--- src/rtl/mult16_seq_pkg.sv ---
// Shared definitions for the 16-bit sequential shift-add multiplier.
package mult16_seq_pkg;

  // Datapath width of operands, accumulator and result
  localparam int WIDTH = 16;

  // Iteration counter width (counts 0 .. ITERS-1 with headroom)
  localparam int CNT_W = 5;

  // Controller states
  typedef enum logic [1:0] {
    IDLE = 2'd0,
    RUN  = 2'd1,
    DONE = 2'd2
  } state_e;

endpackage : mult16_seq_pkg

--- src/rtl/mult16_seq_add16.sv ---
// 16-bit adder; the sum wraps modulo 2^16 and the carry is discarded.
module mult16_seq_add16
  import mult16_seq_pkg::*;
(
  input  logic [WIDTH-1:0] x,
  input  logic [WIDTH-1:0] y,
  output logic [WIDTH-1:0] sum
);

  // Plain wrapping addition; the carry out is deliberately not kept
  assign sum = x + y;

endmodule : mult16_seq_add16

--- src/rtl/mult16_seq.sv ---
// Sequential shift-add multiplier returning the low 16 bits of a*b.
// One partial product is folded in per clock for ITERS cycles.
module mult16_seq
  import mult16_seq_pkg::*;
#(
  parameter int ITERS = 16
) (
  input  logic             clk,
  input  logic             reset,
  input  logic             start,
  input  logic [WIDTH-1:0] a,
  input  logic [WIDTH-1:0] b,
  output logic [WIDTH-1:0] out,
  output logic             busy,
  output logic             done
);

  localparam logic [CNT_W-1:0] LAST_CNT = CNT_W'(ITERS - 1);

  state_e           state_q,  state_d;
  logic [WIDTH-1:0] mcand_q,  mcand_d;
  logic [WIDTH-1:0] mplier_q, mplier_d;
  logic [WIDTH-1:0] acc_q,    acc_d;
  logic [WIDTH-1:0] out_q,    out_d;
  logic [CNT_W-1:0] cnt_q,    cnt_d;

  logic [WIDTH-1:0] sum_s;
  logic [WIDTH-1:0] acc_step_s;

  // Single shared adder: accumulator plus shifted multiplicand
  mult16_seq_add16 u_add16 (
    .x   (acc_q),
    .y   (mcand_q),
    .sum (sum_s)
  );

  // Accumulator value after the current iteration (add only when multiplier LSB set)
  assign acc_step_s = mplier_q[0] ? sum_s : acc_q;

  // Next-state and datapath update for the IDLE/RUN/DONE controller
  always_comb begin
    state_d  = state_q;
    mcand_d  = mcand_q;
    mplier_d = mplier_q;
    acc_d    = acc_q;
    out_d    = out_q;
    cnt_d    = cnt_q;
    case (state_q)
      IDLE: begin
        if (start) begin
          mcand_d  = a;
          mplier_d = b;
          acc_d    = {WIDTH{1'b0}};
          cnt_d    = {CNT_W{1'b0}};
          state_d  = RUN;
        end else begin
          state_d  = IDLE;
        end
      end
      RUN: begin
        acc_d    = acc_step_s;
        mcand_d  = {mcand_q[WIDTH-2:0], 1'b0};
        mplier_d = {1'b0, mplier_q[WIDTH-1:1]};
        cnt_d    = cnt_q + 5'd1;
        // Always run the full ITERS iterations, even once mplier is zero
        if (cnt_q == LAST_CNT) begin
          out_d   = acc_step_s;
          state_d = DONE;
        end else begin
          state_d = RUN;
        end
      end
      DONE: begin
        state_d = IDLE;
      end
      default: begin
        state_d = IDLE;
      end
    endcase
  end

  // State and datapath registers with synchronous reset
  always_ff @(posedge clk) begin
    if (reset) begin
      state_q  <= IDLE;
      mcand_q  <= {WIDTH{1'b0}};
      mplier_q <= {WIDTH{1'b0}};
      acc_q    <= {WIDTH{1'b0}};
      out_q    <= {WIDTH{1'b0}};
      cnt_q    <= {CNT_W{1'b0}};
    end else begin
      state_q  <= state_d;
      mcand_q  <= mcand_d;
      mplier_q <= mplier_d;
      acc_q    <= acc_d;
      out_q    <= out_d;
      cnt_q    <= cnt_d;
    end
  end

  // Status flags decoded purely from the state register
  assign busy = (state_q == RUN);
  assign done = (state_q == DONE);
  assign out  = out_q;

endmodule : mult16_seq

--- config.mk ---
export PLATFORM = ihp-sg13g2
export DESIGN_NAME = mult16_seq
export DESIGN_NICKNAME = d
export VERILOG_FILES = /design/src/rtl/mult16_seq_pkg.sv /design/src/rtl/mult16_seq_add16.sv /design/src/rtl/mult16_seq.sv
export SDC_FILE = /design/constraint.sdc
export NUM_CORES = 1
export LEC_CHECK = 0
export BUFFER_PORTS_ARGS = -buffer_cell sg13g2_buf_4
export CAP_MARGIN = 20
export CORE_ASPECT_RATIO = 0.7
export CORE_MARGIN = 20
export CORE_UTILIZATION = 45
export DETAILED_ROUTE_END_ITERATION = 8
export PLACE_DENSITY = 0.65
export SLEW_MARGIN = 5
export SYNTH_ARGS = -nofsm -noshare
export SYNTH_HDL_FRONTEND = slang
export SYNTH_SLANG_ARGS = --single-unit
--- constraint.sdc ---
create_clock -name clk -period 2.8 [get_ports clk]
set_clock_uncertainty 0.05 [all_clocks]
set_input_delay 0.56 -clock clk [delete_from_list [all_inputs] [get_ports clk]]
set_output_delay 0.56 -clock clk [all_outputs]
set_load 0.01 [all_outputs]
==> flow_metrics.tcl, run 1 <==
set metrics [dict create \
    worstSetupStartpointType "flop" \
    setup_tns_ns 0 \
    post-dp-hpwl_um 12000 \
    worstHoldPathType "flop to flop" \
    cts_repair_resize_count 0 \
    timing.critical_path.to_type "flop" \
    grt_pass1_vias 4000 \
    synthDistinctLibCells 34 \
    floorplan.die.width_um 198 \
    worstPathMaxFanout 7 \
    largest_net_degree_at_the_start_of_global_routing 17 \
    syn2layout_area_growth_pct 23.7 \
    switching_share_pct 17.1 \
    fp-row-count 28 \
    boundaryPins 53 \
    violations_in_the_final_reports "fanout limit" \
    slew_violations 0 \
    buffers_on_ports 52 \
    clkSlewWorstSetupHoldPaths_ns 0.03 \
    initial_core_util_pct 47.1 \
    num_antenna_cells 0 \
    num-fill-cells 946 \
    post_route_cells_drive_above_1_share_pct 10.7 \
    final_nets 717 \
    crit_required_ns 2.92 \
    timing.final.crit_period_ns 1.94 \
    timing.critical_path.to "acc_q[14]" \
    synth_comb_area_leader "simple AND/OR/NAND/NOR gates" \
    ir_drop_v 0.00674 \
    num_vias 3845 \
    drt_pre_antenna_iters 4 \
    number_of_buffers_inserted_during_clock_tree_synthesis 17 \
    first_pass_grt_wire_length_um 25100 \
    drt_iter0_drc 242 \
    detail_route.wirelength_um 15200 \
    synth_warnings 1 \
    drc 0 \
    combinational_group_share_of_total_power_pct 6.0 \
    hold_violations 0 \
    power_leakage_nw 482 \
    clock_power_share_pct 43.2 \
    min_period_over_period_pct 69.4 \
    synth.ff_latch_count 71 \
    power-per-cell-area_mw_per_mm2 291 \
    synth_simple_gate_area_share_pct 26.3 \
    whs_ns 0.253 \
    detail_route.wl_per_cell_um 22.1 \
    die_area_mm2 0.0298 \
    drtAntennaViolNets 0 \
    clk_path_buf_depth 2 \
    cts.htree.levels 4 \
    post-synth-top-area-fraction_pct 44.3 \
    worstMarginPinSlew_ns 0.552 \
    synth-main-ff-cell "dfrbpq_1" \
    core_area_mm2 0.0167 \
    clock_tree.root_cell "buf_8" \
    setup_viol 0 \
    worst-r2r-cell-count 9 \
    reg_to_reg_setup_timing_slack_ns 0.86 \
    finalWeightedCongestion 0.490 \
    fanout_violations 1 \
    worstSkewPairLatency_ns 0.30 \
    grt_antenna_before_repair 0 \
    global_route.overflow_total 0 \
    maxCapViolCount 0 \
    timing.critical_path.from "mcand_q[6]" \
    synthesis.area_per_instance_um2 14.4 \
    power.net_switching_uw 484 \
    totalPowerFinal_mw 2.83 \
    crit_type "flop to flop" \
    slew_headroom_pct 78.0 \
    synth-seq-area-share_pct 44.3 \
    worst_ep_arrival_time_ns 2.06 \
    synth_cells 544 \
    die_h_um 151 \
    synthDominantAreaCellType "dfrbpq_1" \
    top_cells_by_area_synth "dfrbpq_1 (44%), a21oi_1 (10%), nand2_1 (8.5%)" \
    source_of_the_worst_register_to_register_timing_path "mcand_q[6]" \
    well_tap_count 0 \
    regToRegEndpoint "acc_q[14]" \
    synth.cell_area_mm2 0.00785 \
    via_per_instance_ratio 5.58 \
    clock_tree_from_tritoncts "built" \
    timing.hold.worst_path_depth 2 \
    finalWorstSetupSlack_ns 0.856 \
    synth.mux.area_fraction_pct 0.693 \
    tritoncts_num_sinks 71 \
    post-place-ws_ns 0.906 \
    pint_mw 2.35 \
    post_cts_hold_buffer_count 0 \
    synth-compound-area-share_pct 16.8 \
    synth-xor-area-share_pct 4.44 \
    status "complete, but fails checks" \
    grtUsageTotal_pct 7.29 \
    seqPwrFrac_pct 50.7 \
    setup_repair_after_global_routing_missed_its_margin "no" \
    fmaxAchievable_mhz 514 \
    post-cts-setup-buffers 0 \
]
-- placed cells by master (no fill, tap or decap), types with 12 or more instances in the layout --
cell type  instances
a21oi_1           88
and2_1            12
buf_1             44
buf_16            16
buf_4             52
dfrbpq_1          71
inv_1             20
nand2_1           92
nand3_1           12
nor2_1            73
nor3_1            15
o21ai_1           26
tiehi             71
xnor2_1           13
-- registers in the layout, summed over array words and instances, names as in the netlist --
name	cells
acc_q	16
mcand_q	16
mplier_q	16
out	16
cnt_q	5
state_q	2
-- synth_stat cells (5+ instances only) --
library cell and number:
a21o_1 5, a21oi_1 88, a221oi_1 6, a22oi_1 11, and2_1 12, buf_1 33
buf_4 8, buf_8 5, dfrbpq_1 71, inv_1 11, nand2_1 92, nand2b_1 7
nand3_1 12, nand4_1 8, nor2_1 73, nor2b_1 6, nor3_1 15, o21ai_1 26
or2_1 8, xnor2_1 13, xor2_1 11
-- per-stage QoR --
step,cells,instance area [um2],utilization (%)
6_report,689,9710,58.3
5_1_grt,689,9710,58.3
4_1_cts,689,9710,58.3
3_5_place_dp,663,8920,53.5
3_3_place_gp,663,8920,53.5
2_1_floorplan,614,8360,-
-- power by group through the flow --
stage / combinational [mW] / sequential, mW / clock (mW)
floorplan: 0.129 / 1.44 / 0
global placement: 0.166 / 1.45 / 0
detailed placement: 0.169 / 1.45 / 0
CTS: 0.170 / 1.44 / 1.24
global route: 0.194 / 1.44 / 1.29
finish: 0.170 / 1.44 / 1.22
-- metal layers --
metal	wire [um]	up-vias	GRT usage [%]
Metal4	443	0	0.0464
Metal1	-	2106	-
Metal5	0	-	0
Metal2	7910	1660	17.8
Metal3	6880	79	12.1
-- how the worst min path moves through the flow --
stage | start | to | slack, ns
after floorplan | mplier_q[1] | mplier_q[1] | 0.23
after global placement | mplier_q[13] | mplier_q[13] | 0.25
after detailed placement | mplier_q[12] | mplier_q[12] | 0.25
after CTS | mplier_q[12] | mplier_q[12] | 0.25
after global routing | mplier_q[1] | mplier_q[1] | 0.28
final | mplier_q[5] | mplier_q[5] | 0.25
-- cell type report --
class | count | area, um2 | share of cell area, %
multi-input cells | 414 | 3790 | 39.0
flip-flops and latches | 71 | 3480 | 35.8
repair buffers | 96 | 1070 | 11.1
clock buffers | 17 | 749 | 7.71
tie cells | 71 | 515 | 5.30
inverters | 11 | 59.9 | 0.616
clock inverters | 9 | 49.0 | 0.504
-- worst max-delay path, stage by stage, from the launching register on --
cell	delay [ns]
dfrbpq_1	0.24
xor2_1	0.18
nand4_1	0.14
a221oi_1	0.28
o21ai_1	0.22
a21o_1	0.21
and4_1	0.12
nor3_2	0.13
mux2_1	0.19
a21oi_1	0.06
-- logic make-up (layout without fill, tap and decap cells) --
family | count (synthesis) | count (layout)
other | 1 | 71
buffers and inverters | 58 | 133
AND/OR/NAND/NOR | 250 | 250
flip-flops | 71 | 71
XOR/XNOR | 24 | 24
AO/OA/AOI/OAI | 137 | 137
multiplexers | 3 | 3
(Power assumes the default switching activity.)
==> run 2: changes to the inputs <==
Settings changed: ABC_AREA set to 1.
Clock period 2.8 ns to 1.8 ns, I/O delays scaled along.
==> run 2 against run 1 <==
Net effect: worst setup slack lost 0.92 ns; routed wire length down 1.8%; worst hold slack worse by 0.070 ns; the run ends with fanout limit, setup timing unresolved; clock power is 56% higher; register-to-register slack worse by 0.92 ns; non-clock buffer count increased by 24; sequential power is 57% higher; cell area fell by 0.67%.
==> flow_metrics.tcl, run 2 <==
set metrics [dict create \
    status "complete, but fails checks" \
    violations_in_the_final_reports "fanout limit, setup timing" \
    route.metal4.wl_um 508 \
    number_of_buffers_inserted_during_clock_tree_synthesis 17 \
    drtAntennaViolNets 0 \
    worstSkewPairLatency_ns 0.29 \
    floorplan.die.width_um 192 \
    layout.cells.most_common_list "nand2_1 (117), a21oi_1 (94), tiehi (71)" \
    crit_required_ns 1.92 \
    setup_viol 6 \
    most_frequent_cell_on_critical_path "nand2_2" \
    clock_tree.root_cell "buf_8" \
    worstSetupStartpointType "flop" \
    post-dp-hpwl_um 11700 \
    num_antenna_cells 0 \
    finalWeightedCongestion 0.479 \
    global_route.overflow_total 0 \
    synthDistinctLibCells 25 \
    synth-seq-area-share_pct 47.7 \
    route.layer.metal2.wl_um 7690 \
    ir_drop_v 0.00934 \
    fmaxAchievable_mhz 535 \
    cpLargestDelayFamily "simple AND/OR/NAND/NOR gates" \
    slew_headroom_pct 87.6 \
    whs_ns 0.183 \
    worst_path_cell_with_the_longest_stage_delay "dfrbpq_2" \
    post_route_cells_drive_above_1_share_pct 16.6 \
    core_area_mm2 0.0155 \
    grtUsageTotal_pct 7.39 \
    source_of_the_worst_register_to_register_timing_path "acc_q[0]" \
    largest_net_degree_at_the_start_of_global_routing 17 \
    die_h_um 146 \
    detail_route.wirelength_um 15000 \
    clk_path_buf_depth 2 \
    pint_mw 3.70 \
    well_tap_count 0 \
    buffers_on_ports 52 \
    setup_repair_after_global_routing_missed_its_margin "yes" \
    power-per-cell-area_mw_per_mm2 467 \
    timing.critical_path.to_type "flop" \
    synth_cells 519 \
    cts.htree.levels 4 \
    crit_type "flop to flop" \
    worst_ep_arrival_time_ns 1.99 \
    timing.critical_path.slowest_cell_delay_ns 0.19 \
    worstHoldPathType "input pin to flop" \
    initial_core_util_pct 47.1 \
    hp-start "reset" \
    synthDominantAreaCellType "dfrbpq_1" \
    critical_path_buf_inv_count 2 \
    tritoncts_num_sinks 71 \
    via_per_instance_ratio 5.40 \
    power_leakage_nw 415 \
    clock_power_share_pct 42.2 \
    post-place-ws_ns -0.0311 \
    worstMarginPinSlew_ns 0.310 \
    timing.critical_path.from "acc_q[0]" \
    detail_route.wl_per_cell_um 21.2 \
    fanout_violations 1 \
    power.net_switching_uw 799 \
    drt_pre_antenna_iters 4 \
    netlist_top_cells_count "nand2_1 (120), a21oi_1 (100), dfrbpq_1 (71)" \
    clock_tree_from_tritoncts "built" \
    postPlaceCellArea_mm2 0.00871 \
    synth_warnings 1 \
    post-synth-top-area-fraction_pct 47.7 \
    synth.cell_area_mm2 0.00729 \
    grt_antenna_before_repair 0 \
    grt_pass1_vias 3888 \
    syn2layout_area_growth_pct 32.4 \
    combinational_group_share_of_total_power_pct 7.6 \
    timing.final.crit_period_ns 1.87 \
    clkSlewWorstSetupHoldPaths_ns 0.03 \
    worstPathMaxFanout 3 \
    finalWorstSetupSlack_ns -0.0686 \
    slew_violations 0 \
    wl_metal3_um 6750 \
    synth-main-ff-cell "dfrbpq_1" \
    drc 0 \
    mostFrequentLayoutCell "nand2_1" \
    num_vias 3804 \
    final_nets 733 \
    min_period_over_period_pct 104 \
    synthesis.area_per_instance_um2 14.0 \
    post_cts_hold_buffer_count 0 \
    synth.ff_latch_count 71 \
    stdcell_area_mm2 0.00965 \
    fp-row-count 27 \
    drt_iter0_drc 206 \
    maxCapViolCount 0 \
    die_area_mm2 0.0281 \
    hold_violations 0 \
    switching_share_pct 17.7 \
    first_pass_grt_wire_length_um 23800 \
    boundaryPins 53 \
    top_cells_by_area_synth "dfrbpq_1 (48%), a21oi_1 (12%), nand2_1 (12%)" \
    seqPwrFrac_pct 50.2 \
    post-synth-top-count-cell "nand2_1" \
    worstPathCellList "nand2_2, o21ai_1, nand2_2, nand2_2, nand2_2, nand3_1, nand3_1, nand2_2, nand3_1, nand2_2, nand3_1, nand2_2, buf_1, buf_1, a21oi_1, o21ai_1, o21ai_1, nor2_2, nand2_2, a21oi_1" \
    setup_tns_ns -0.208 \
]
run 2: power groups by stage:
stage	registers (mW)	clock network, mW	logic, mW
floorplan	2.27	0	0.221
global placement	2.28	0	0.324
detailed placement	2.28	0	0.329
CTS	2.26	1.94	0.332
global route	2.27	1.99	0.382
finish	2.26	1.90	0.340
run 2: metal layers:
metal	vias to the layer above	track usage (%)	share of wire, %
Metal2	1673	17.6	51
Metal4	4	0	3.4
Metal3	76	12.5	45
Metal5	-	0	0.060
Metal1	2051	-	-
run 2: final cells by class:
cell class                      instances  area, um2
Fill cell                             866       5830
Timing Repair Buffer                  120       1260
Multi-Input combinational cell        374       3360
Tie cell                               71        515
Clock buffer                           17        749
Sequential cell                        71       3480
Inverter                               43        238
Clock inverter                          9       49.0
run 2: kinds of logic after synthesis:
family / count (synthesis) / share of synthesized area [%]
buffers and inverters: 73 / 6.85
AO/OA/AOI/OAI: 151 / 19.7
other: 1 / 0.0996
AND/OR/NAND/NOR: 213 / 23.7
flip-flops: 71 / 47.7
XOR/XNOR: 10 / 1.99
run 2: stage by stage:
step | instances | total power, mW | utilization, %
4_1_cts | 702 | 4.53 | 61.8
3_5_place_dp | 669 | 2.61 | 56.3
2_1_floorplan | 589 | 2.49 | -
5_1_grt | 705 | 4.64 | 62.3
3_3_place_gp | 669 | 2.60 | 56.3
6_report | 705 | 4.50 | 62.3
run 2: final timing paths:
kind / slack (ns) / cells after the start / end
max reg2reg: -0.07 / 20 / out[11]
max: -0.07 / 20 / out[11]
min reg2reg: 0.24 / 2 / cnt_q[3]
min: 0.18 / 2 / cnt_q[1]
run 2: repair_timing:
action                     in CTS  in global routing
pin swaps                       2                  5
hold endpoints to repair        0                  0
setup endpoints to repair       5                 13
gates resized for setup         3                 14
setup buffers                   7                  4
==> run 3: changes to the inputs <==
Clock period 1.8 ns to 2.1 ns, I/O delays scaled along.
==> run 3 against run 2 <==
Net effect: the run ends with fanout limit unresolved; register-to-register slack improved by 0.26 ns; fmax is 1.9% lower; largest cell class unchanged; clock-buffer cell count unchanged; first-iteration DRC count shrank 41%; sequential power is 14% lower.
==> flow_metrics.tcl, run 3 (same netlist as run 2, synthesis figures left out) <==
set metrics [dict create \
    status "complete, but fails checks" \
    violations_in_the_final_reports "fanout limit" \
    stdcell_area_mm2 0.00940 \
    power.net_switching_uw 685 \
    grtUsageTotal_pct 7.25 \
    die_area_mm2 0.0281 \
    grt_pass1_vias 3867 \
    number_of_buffers_inserted_during_clock_tree_synthesis 17 \
    most_frequent_cell_on_critical_path "nand3_1" \
    worstHoldPathType "input pin to flop" \
    worstPathMaxFanout 3 \
    buffers_on_ports 52 \
    num_antenna_cells 0 \
    globalRoutemetal2Util_pct 16.5 \
    seqPwrFrac_pct 50.3 \
    core_area_mm2 0.0155 \
    fanout_violations 1 \
    power-per-cell-area_mw_per_mm2 410 \
    ir_drop_v 0.0156 \
    postLayoutCoreUtil_pct 60.7 \
    first_pass_grt_wire_length_um 23300 \
    area_used_by_sequential_logic_in_the_layout_mm2 0.00348 \
    combinational_group_share_of_total_power_pct 7.1 \
    finalWeightedCongestion 0.481 \
    timing.final.crit_period_ns 1.90 \
    well_tap_count 0 \
    via_per_instance_ratio 5.40 \
    use_metal3_pct 12.9 \
    grt_antenna_before_repair 0 \
    post-cts-setup-buffers 0 \
    post-dp-hpwl_um 11300 \
    fp-row-count 27 \
    timing.critical_path.to_type "flop" \
    setup_repair_after_global_routing_missed_its_margin "no" \
    power_leakage_nw 428 \
    boundaryPins 53 \
    die_h_um 146 \
    num-fill-cells 873 \
    worst_path_cell_with_the_longest_stage_delay "dfrbpq_1" \
    post_cts_hold_buffer_count 0 \
    clock_power_share_pct 42.5 \
    setup_tns_ns 0 \
    drt_iter0_drc 122 \
    worstSetupStartpointType "flop" \
    min_period_over_period_pct 90.7 \
    syn2layout_area_growth_pct 29.0 \
    initial_core_util_pct 47.1 \
    layer_carrying_the_most_global_route_usage "Metal2" \
    globalRoutemetal4Util_pct 0 \
    post_route_cells_drive_above_1_share_pct 14.0 \
    clk_path_buf_depth 2 \
    worstPathCellList "nand2_2, o21ai_1, nand2_2, nand2_2, nand2_2, nand3_1, nand3_1, nand2_2, nand2b_2, nand2b_2, nand3_1, nand2b_2, nand3_1, nand2b_2, nand3_1, nand2b_2, nand2_1, nand2_1, nand3_1, nand2_1, a21oi_2" \
    worstMarginPinSlew_ns 0.330 \
    detail_route.wirelength_um 14400 \
    drtAntennaViolNets 0 \
    slew_headroom_pct 86.8 \
    worstSkewPairLatency_ns 0.30 \
    postPlaceCellArea_mm2 0.00859 \
    tritoncts_num_sinks 71 \
    critical_path_buf_inv_count 0 \
    cts_repair_resize_count 0 \
    mostFrequentLayoutCell "nand2_1" \
    final_nets 709 \
    worst_ep_arrival_time_ns 2.03 \
    floorplan.die.width_um 192 \
    cpLargestDelayFamily "simple AND/OR/NAND/NOR gates" \
    layout.cells.most_common_list "nand2_1 (120), a21oi_1 (100), dfrbpq_1 (71), tiehi (71)" \
    largest_net_degree_at_the_start_of_global_routing 17 \
    clkSlewWorstSetupHoldPaths_ns 0.03 \
    slew_violations 0 \
    crit_type "flop to flop" \
    multi_input_area_mm2 0.00330 \
    maxCapViolCount 0 \
    drt_pre_antenna_iters 4 \
    whs_ns 0.222 \
    global_route.overflow_total 0 \
    cts.htree.levels 4 \
    setup_viol 0 \
    switching_share_pct 17.8 \
    pint_mw 3.17 \
    clock_tree.root_cell "buf_8" \
    crit_required_ns 2.23 \
    detail_route.wl_per_cell_um 21.1 \
    drc 0 \
    num_vias 3674 \
    hold_violations 0 \
    fmaxAchievable_mhz 525 \
    timing.critical_path.slowest_cell_delay_ns 0.21 \
    clock_tree_from_tritoncts "built" \
]
[run 3: cell types whose count changed in the layout (fill, tap and decap cells not counted), sizes merged]
cell  change
buf      -24
[run 3: area by class of cell]
class                           instances  area share, %
Sequential cell                        71           37.0
Clock inverter                          9          0.521
Inverter                               43           2.49
Timing Repair Buffer                   96           11.4
Tie cell                               71           5.48
Multi-Input combinational cell        374           35.1
Clock buffer                           17           7.97
[run 3: final timing paths]
kind                 start  cells after the start        end  slack [ns]
setup / recovery  acc_q[0]                     21    out[14]        0.20
hold / removal       reset                      2  acc_q[15]        0.22
setup reg to reg  acc_q[0]                     21    out[14]        0.20
hold reg to reg   cnt_q[2]                      2   cnt_q[2]        0.24
[run 3: power by group through the flow]
stage | registers (mW) | clock network (mW) | logic, mW
2_1_floorplan | 1.94 | 0 | 0.190
3_3_place_gp | 1.95 | 0 | 0.269
3_5_place_dp | 1.96 | 0 | 0.272
4_1_cts | 1.94 | 1.66 | 0.274
5_1_grt | 1.95 | 1.72 | 0.310
6_report | 1.94 | 1.64 | 0.275
[run 3: worst reg2reg max path, stage by stage (launching register included)]
cell,delay (ns)
dfrbpq_1,0.21
nand2_2,0.08
o21ai_1,0.14
nand2_2,0.07
nand2_2,0.05
nand2_2,0.05
nand3_1,0.07
nand3_1,0.10
nand2_2,0.06
nand2b_2,0.05
nand2b_2,0.04
nand3_1,0.12
nand2b_2,0.06
nand3_1,0.11
nand2b_2,0.05
nand3_1,0.11
nand2b_2,0.05
nand2_1,0.05
nand2_1,0.04
nand3_1,0.10
nand2_1,0.08
a21oi_2,0.06
[run 3: metal layers]
layer | up-vias | routed length, um
Metal4 | 0 | 120
Metal1 | 2005 | -
Metal2 | 1636 | 7370
Metal3 | 33 | 6870
Metal5 | - | 0
[run 3: per-stage QoR]
| step | total power, mW | setup WS, ns | std cells |
|---|---|---|---|
| after floorplan | 2.13 | 0.397 | 589 |
| after global placement | 2.22 | 0.252 | 653 |
| after detailed placement | 2.23 | 0.180 | 653 |
| after CTS | 3.88 | 0.184 | 679 |
| after global routing | 3.98 | 0.00963 | 681 |
| final | 3.85 | 0.196 | 681 |
